### config.mk
export PLATFORM = ihp-sg13g2
export DESIGN_NAME = sd_cmd_tx
export DESIGN_NICKNAME = d
export VERILOG_FILES = /design/src/rtl/sd_cmd_tx.sv
export SDC_FILE = /design/constraint.sdc
export NUM_CORES = 1
export LEC_CHECK = 0
export BUFFER_PORTS_ARGS = -buffer_cell sg13g2_buf_4
export CAP_MARGIN = 0
export CORE_MARGIN = 25
export CORE_UTILIZATION = 50
export DETAILED_ROUTE_END_ITERATION = 12
export GPL_ROUTABILITY_DRIVEN = 0
export PLACE_DENSITY = 0.7
export SLEW_MARGIN = 15
export SYNTH_ARGS = -nofsm -noshare
export SYNTH_HDL_FRONTEND = slang
export SYNTH_SLANG_ARGS = --single-unit
### constraint.sdc
create_clock -name CLK -period 1.6 [get_ports CLK]
set_input_delay 0.08 -clock CLK [delete_from_list [all_inputs] [get_ports CLK]]
set_output_delay 0.08 -clock CLK [all_outputs]
set_load 0.02 [all_outputs]
### src/rtl/sd_cmd_tx.sv
// SD command-line transmitter: serialises a 48-bit command frame with SD_CLK,
// feeding the first 40 bits to an external CRC7 unit and appending its result.
module sd_cmd_tx #(
  parameter int CLK_DIV = 4
) (
  input  logic        CLK,
  input  logic        RESET,
  input  logic        START,
  input  logic [5:0]  CMD_INDEX,
  input  logic [31:0] CMD_ARG,
  output logic        BUSY,
  output logic        DONE,
  output logic        SD_CLK,
  output logic        SD_CMD,
  output logic        SD_CMD_OE,
  output logic        CRC_BITVAL,
  output logic        CRC_BITSTRB,
  output logic        CRC_ENABLE,
  output logic        CRC_CLEAR,
  input  logic [6:0]  CRC_VALUE
);

  localparam int DW = (CLK_DIV > 1) ? $clog2(CLK_DIV) : 1;
  localparam logic [DW-1:0] DIV_LAST = DW'(CLK_DIV - 1);
  localparam logic [DW-1:0] DIV_HALF = DW'(CLK_DIV / 2);

  typedef enum logic [2:0] {IDLE, CLR, BODY, CRC, ENDB} state_t;

  state_t        state, state_n;
  logic [5:0]    bitcnt, bitcnt_n;
  logic [DW-1:0] div, div_n;
  logic [39:0]   frame, frame_n;
  logic [6:0]    crc_r, crc_n;
  logic [5:0]    body_idx;
  logic [2:0]    crc_idx;
  logic          busy_n, done_n, sdclk_n, sdcmd_n, oe_n;
  logic          bitval_n, strb_n, en_n, clr_n;

  // Next-state logic; outputs are derived from the next-cycle view
  // (state_n/bitcnt_n/div_n) so that every output can be registered.
  always_comb begin
    state_n  = state;
    bitcnt_n = bitcnt;
    div_n    = div;
    frame_n  = frame;
    crc_n    = crc_r;
    done_n   = 1'b0;
    case (state)
      IDLE: if (START) begin
        state_n = CLR;
        frame_n = {1'b0, 1'b1, CMD_INDEX, CMD_ARG};
      end
      CLR: begin
        state_n  = BODY;
        bitcnt_n = '0;
        div_n    = '0;
      end
      default: begin
        if (div == DIV_LAST) begin
          div_n = '0;
          if (bitcnt == 6'd47) begin
            state_n = IDLE;
            done_n  = 1'b1;
          end else begin
            bitcnt_n = bitcnt + 6'd1;
            state_n  = (bitcnt_n < 6'd40) ? BODY :
                       (bitcnt_n < 6'd47) ? CRC  : ENDB;
          end
        end else begin
          div_n = div + DW'(1);
        end
      end
    endcase

    // Capture the CRC once, on entry to bit 40; the last strobe was at
    // divider=1 of bit 39 so the external unit has long since settled.
    if (state_n == CRC && bitcnt_n == 6'd40 && div_n == '0)
      crc_n = CRC_VALUE;

    body_idx = 6'd39 - bitcnt_n;
    crc_idx  = 3'(6'd46 - bitcnt_n);

    busy_n   = 1'b0;
    oe_n     = 1'b0;
    sdcmd_n  = 1'b1;
    sdclk_n  = 1'b0;
    bitval_n = 1'b0;
    strb_n   = 1'b0;
    en_n     = 1'b0;
    clr_n    = 1'b0;
    case (state_n)
      CLR: begin
        busy_n = 1'b1;
        oe_n   = 1'b1;
        clr_n  = 1'b1;
      end
      BODY: begin
        busy_n   = 1'b1;
        oe_n     = 1'b1;
        sdclk_n  = (div_n >= DIV_HALF);
        sdcmd_n  = frame_n[body_idx];
        bitval_n = frame_n[body_idx];
        en_n     = 1'b1;
        strb_n   = (div_n == DW'(1));
      end
      CRC: begin
        busy_n  = 1'b1;
        oe_n    = 1'b1;
        sdclk_n = (div_n >= DIV_HALF);
        sdcmd_n = crc_n[crc_idx];
      end
      ENDB: begin
        busy_n  = 1'b1;
        oe_n    = 1'b1;
        sdclk_n = (div_n >= DIV_HALF);
      end
      default: ;
    endcase
  end

  always_ff @(posedge CLK) begin
    if (RESET) begin
      state       <= IDLE;
      bitcnt      <= '0;
      div         <= '0;
      frame       <= '0;
      crc_r       <= '0;
      BUSY        <= 1'b0;
      DONE        <= 1'b0;
      SD_CLK      <= 1'b0;
      SD_CMD      <= 1'b1;
      SD_CMD_OE   <= 1'b0;
      CRC_BITVAL  <= 1'b0;
      CRC_BITSTRB <= 1'b0;
      CRC_ENABLE  <= 1'b0;
      CRC_CLEAR   <= 1'b1;
    end else begin
      state       <= state_n;
      bitcnt      <= bitcnt_n;
      div         <= div_n;
      frame       <= frame_n;
      crc_r       <= crc_n;
      BUSY        <= busy_n;
      DONE        <= done_n;
      SD_CLK      <= sdclk_n;
      SD_CMD      <= sdcmd_n;
      SD_CMD_OE   <= oe_n;
      CRC_BITVAL  <= bitval_n;
      CRC_BITSTRB <= strb_n;
      CRC_ENABLE  <= en_n;
      CRC_CLEAR   <= clr_n;
    end
  end

endmodule
==> run_results.csv <==
group,metric,value,unit
status,outcome,"finished, violations left",
status,violations,"max-fanout violations, negative setup slack",
drt,wl_metal3,9660,um
worst_setup_path,cp_max_fo,4,
synthesis,synth_comb_area_leader,"simple AND/OR/NAND/NOR gates",
synthesis,ys_seq_area_frac,0.383,
pwr,powerDensity,357,nW/um2
worst_setup_path,start_kind,"flip-flop",
synthesis,syn_area,8440,um2
drt,num_vias,5608,
drt,metal2Wirelength,11000,um
die,dieArea,32400,um2
synthesis,synth_top_area_frac,0.383,
die,die_w,180,um
drt,viasPerCell,6.08,
global_routing,grt_pass1_vias,5537,
worst_setup_path,arrival,2.10,ns
die,ios,57,
synthesis,yosys_warnings,1,
die,core,16100,um2
worst_setup_path,critical_path_buf_inv_count,3,
synthesis,synth_compound_area_frac,0.177,
place,port_buffers,56,
layout,final_nets,959,
layout,finalInstanceArea,12100,um2
drt,routedWlPerCell,24.8,um
die,initial_core_util,0.524,
layout,area_growth,42.9,%
timing,hold_viol,0,
worst_setup_path,cp-end-kind,"flip-flop",
worst_setup_path,required,1.82,ns
worst_setup_path,critPathMaxStageDelay,0.26,ns
worst_setup_path,crit_chain,"and4_1 -> a221oi_1 -> buf_2 -> a221oi_1 -> buf_1 -> buf_1 -> mux2_1 -> nand3_1 -> nand4_1 -> nand4_1 -> nor4_2 -> o21ai_1",
clock_network,cts_root_buffer,"buf_4",
layout,drive_above_1_share,0.176,
synthesis,synth_most_common_cell,"nand2_1",
drt,drc,0,
clock_network,clk_pin_slew_worst_paths,0.04,ns
synthesis,synthCells,602,
die,rows,33,
clock_network,cts.path.max_buffers,2,
die,nWellTaps,0,
timing,slew_viol_final,0,
timing,worst_pin_slew,0.242,ns
layout,diodes,0,
place,post-dp-hpwl,17000,um
layout,final_cells,923,
timing,finalCritPeriodShare,1.17,
synthesis,synthTopCellsByArea,"dfrbpq_1 (38%), nand2_1 (8.5%), a21oi_1 (8.1%), mux2_1 (4.7%), o21ai_1 (4.2%)",
job,cap_viol_max_count,0,
clock_network,cts_buffers,17,
synthesis,synth_commonest_cells,"nand2_1 (99), a21oi_1 (75), dfrbpq_1 (66)",
worst_setup_path,setup.worst_path.class,"reg2reg",
timing,skew,0.00700,ns
drt,drt-initial-drc-count,534,
clock_network,clock_latency,0.35,ns
synthesis,synth.mux.area_fraction,0.0564,
synthesis,yosys.cell_types.count,35,
global_routing,grt.total_usage,0.0970,
pwr,ir_worst_vdd,7.49,mV
die,die_h,180,um
drt,highest_layer,"Metal5",
timing,drv_fanout,1,
synthesis,synth_top_area_cell,"dfrbpq_1",
timing,fmax,0.533,GHz
drt,wl_metal4,2060,um
worst_setup_path,cp_top_family,"simple AND/OR/NAND/NOR gates",
drt,firstDrtPassIters,5,
global_routing,grt_pass1_wl,35400,um
global_routing,globalRouteOverflowTotal,0,
drt,wl,22900,um
global_routing,grt_max_degree,17,
clock_network,cts_tree,"done",
synthesis,synth_area_per_cell,14.0,um2
drt,ant_nets,0,
layout,fillerInstances,737,
hold_path,hp-class,"in2reg",
timing,max_slew_margin,0.903,
timing,finalSetupViolations,8,
synthesis,yosys_register_bits,66,
clock_network,htree_levels,4,
place,dpl_cell_area,10500,um2
timing,rsz0062_at_grt,"yes",
worst_setup_path,path_depth,12,
timing,worst_slack,-0.277,ns
timing,fin_crit,1.88,ns
synthesis,synth-simple-area-share,0.294,
timing,hold_ws,0.0164,ns
synthesis,synth_ff_type,"dfrbpq_1",
clock_network,clock-sinks,66,
pwr,p_leak,343,nW
synthesis,synth-xor-area-share,0,
worst_setup_path,reg2reg_depth,12,
place,place_inst,823,
global_routing,antenna_found_initial,0,
hold_path,holdPathStages,4,
worst_setup_path,crit_path_top_delay_cell,"nor4_2",
-- flip-flops by register name (all words and copies together) (netlist names) --
register and count:
div 2, state 3, frame 40, DONE 1, CRC_CLEAR 1, bitcnt 6
crc_r 7, SD_CMD_OE 1, SD_CMD 1, CRC_BITSTRB 1, CRC_ENABLE 1, SD_CLK 1
CRC_BITVAL 1
-- power breakdown --
| part | switching [mW] | internal, mW |
|---|---|---|
| clock | 0.533 | 0.781 |
| combinational | 0.306 | 0.299 |
| sequential | 0.0467 | 2.34 |
-- logic make-up after synthesis --
group,Yosys count
muxes,24
other,1
and+or+nand+nor,280
AOI/OAI and AO/OA,149
DFF,66
buffers and inverters,82
-- per-layer routing --
layer,vias to the layer above,global-route usage
Metal1,2728,-
Metal2,2512,0.243
Metal3,350,0.150
Metal4,18,0.00749
Metal5,-,0
-- worst paths after layout --
path                        start                   end  slack, ns
max          bitcnt[2]$_SDFF_PP0_     SD_CMD$_SDFF_PP1_      -0.28
min                   CMD_ARG[14]  frame[14]$_SDFF_PP0_       0.02
max reg2reg  bitcnt[2]$_SDFF_PP0_     SD_CMD$_SDFF_PP1_      -0.28
min reg2reg  frame[39]$_SDFF_PP0_  frame[39]$_SDFF_PP0_       0.29
-- cells in the final DEF, fill, tap and decap left out, drive strengths merged, types with 8 or more instances in the layout --
cell type,synthesis,final
nor2,34,34
and2,8,8
tiehi,1,66
buf,61,259
dlygate4sd3,0,44
mux2,22,22
inv,21,35
nand2b,12,12
nand3,24,24
nor3,23,23
a22oi,11,11
a21oi,76,76
o21ai,39,39
or2,8,8
dfrbpq,66,66
nand2,100,100
nor4,17,17
a221oi,18,18
nor2b,21,21
nand4,13,13
-- area by class of cell --
type | instances | area (um2) | share of cell area
Clock buffer | 17 | 392 | 0.0325
Multi-Input combinational cell | 453 | 4510 | 0.374
Sequential cell | 66 | 3250 | 0.269
Inverter | 21 | 116 | 0.00963
Tie cell | 66 | 479 | 0.0397
Clock inverter | 14 | 76.2 | 0.00632
Timing Repair Buffer | 286 | 3230 | 0.268
-- stage by stage --
step	total power, mW	setup slack, ns	util	TNS, ns
2_1_floorplan	2.67	-0.126	-	-0.245
3_3_place_gp	2.89	-0.278	0.651	-0.696
3_5_place_dp	2.91	-0.349	0.651	-1.14
4_1_cts	4.30	-0.210	0.734	-0.809
5_1_grt	4.47	-0.402	0.749	-2.29
6_report	4.30	-0.277	0.749	-1.32
-- timing repair --
| action | 4_1_cts | 5_1_grt |
|---|---|---|
| pin swaps | 13 | 14 |
| endpoints found under the hold margin | 46 | 1 |
| setup endpoints to repair | 14 | 18 |
| hold buffers | 43 | 1 |
| gates resized for setup | 19 | 27 |
| setup buffers | 12 | 14 |
-- worst min-delay path, delay by kind of cell --
family	cells	cell delay [ns]
AOI/OAI and AO/OA	1	0.06
buffers and inverters	2	0.13
and+or+nand+nor	1	0.05
Power figures use the tool's default switching activity.
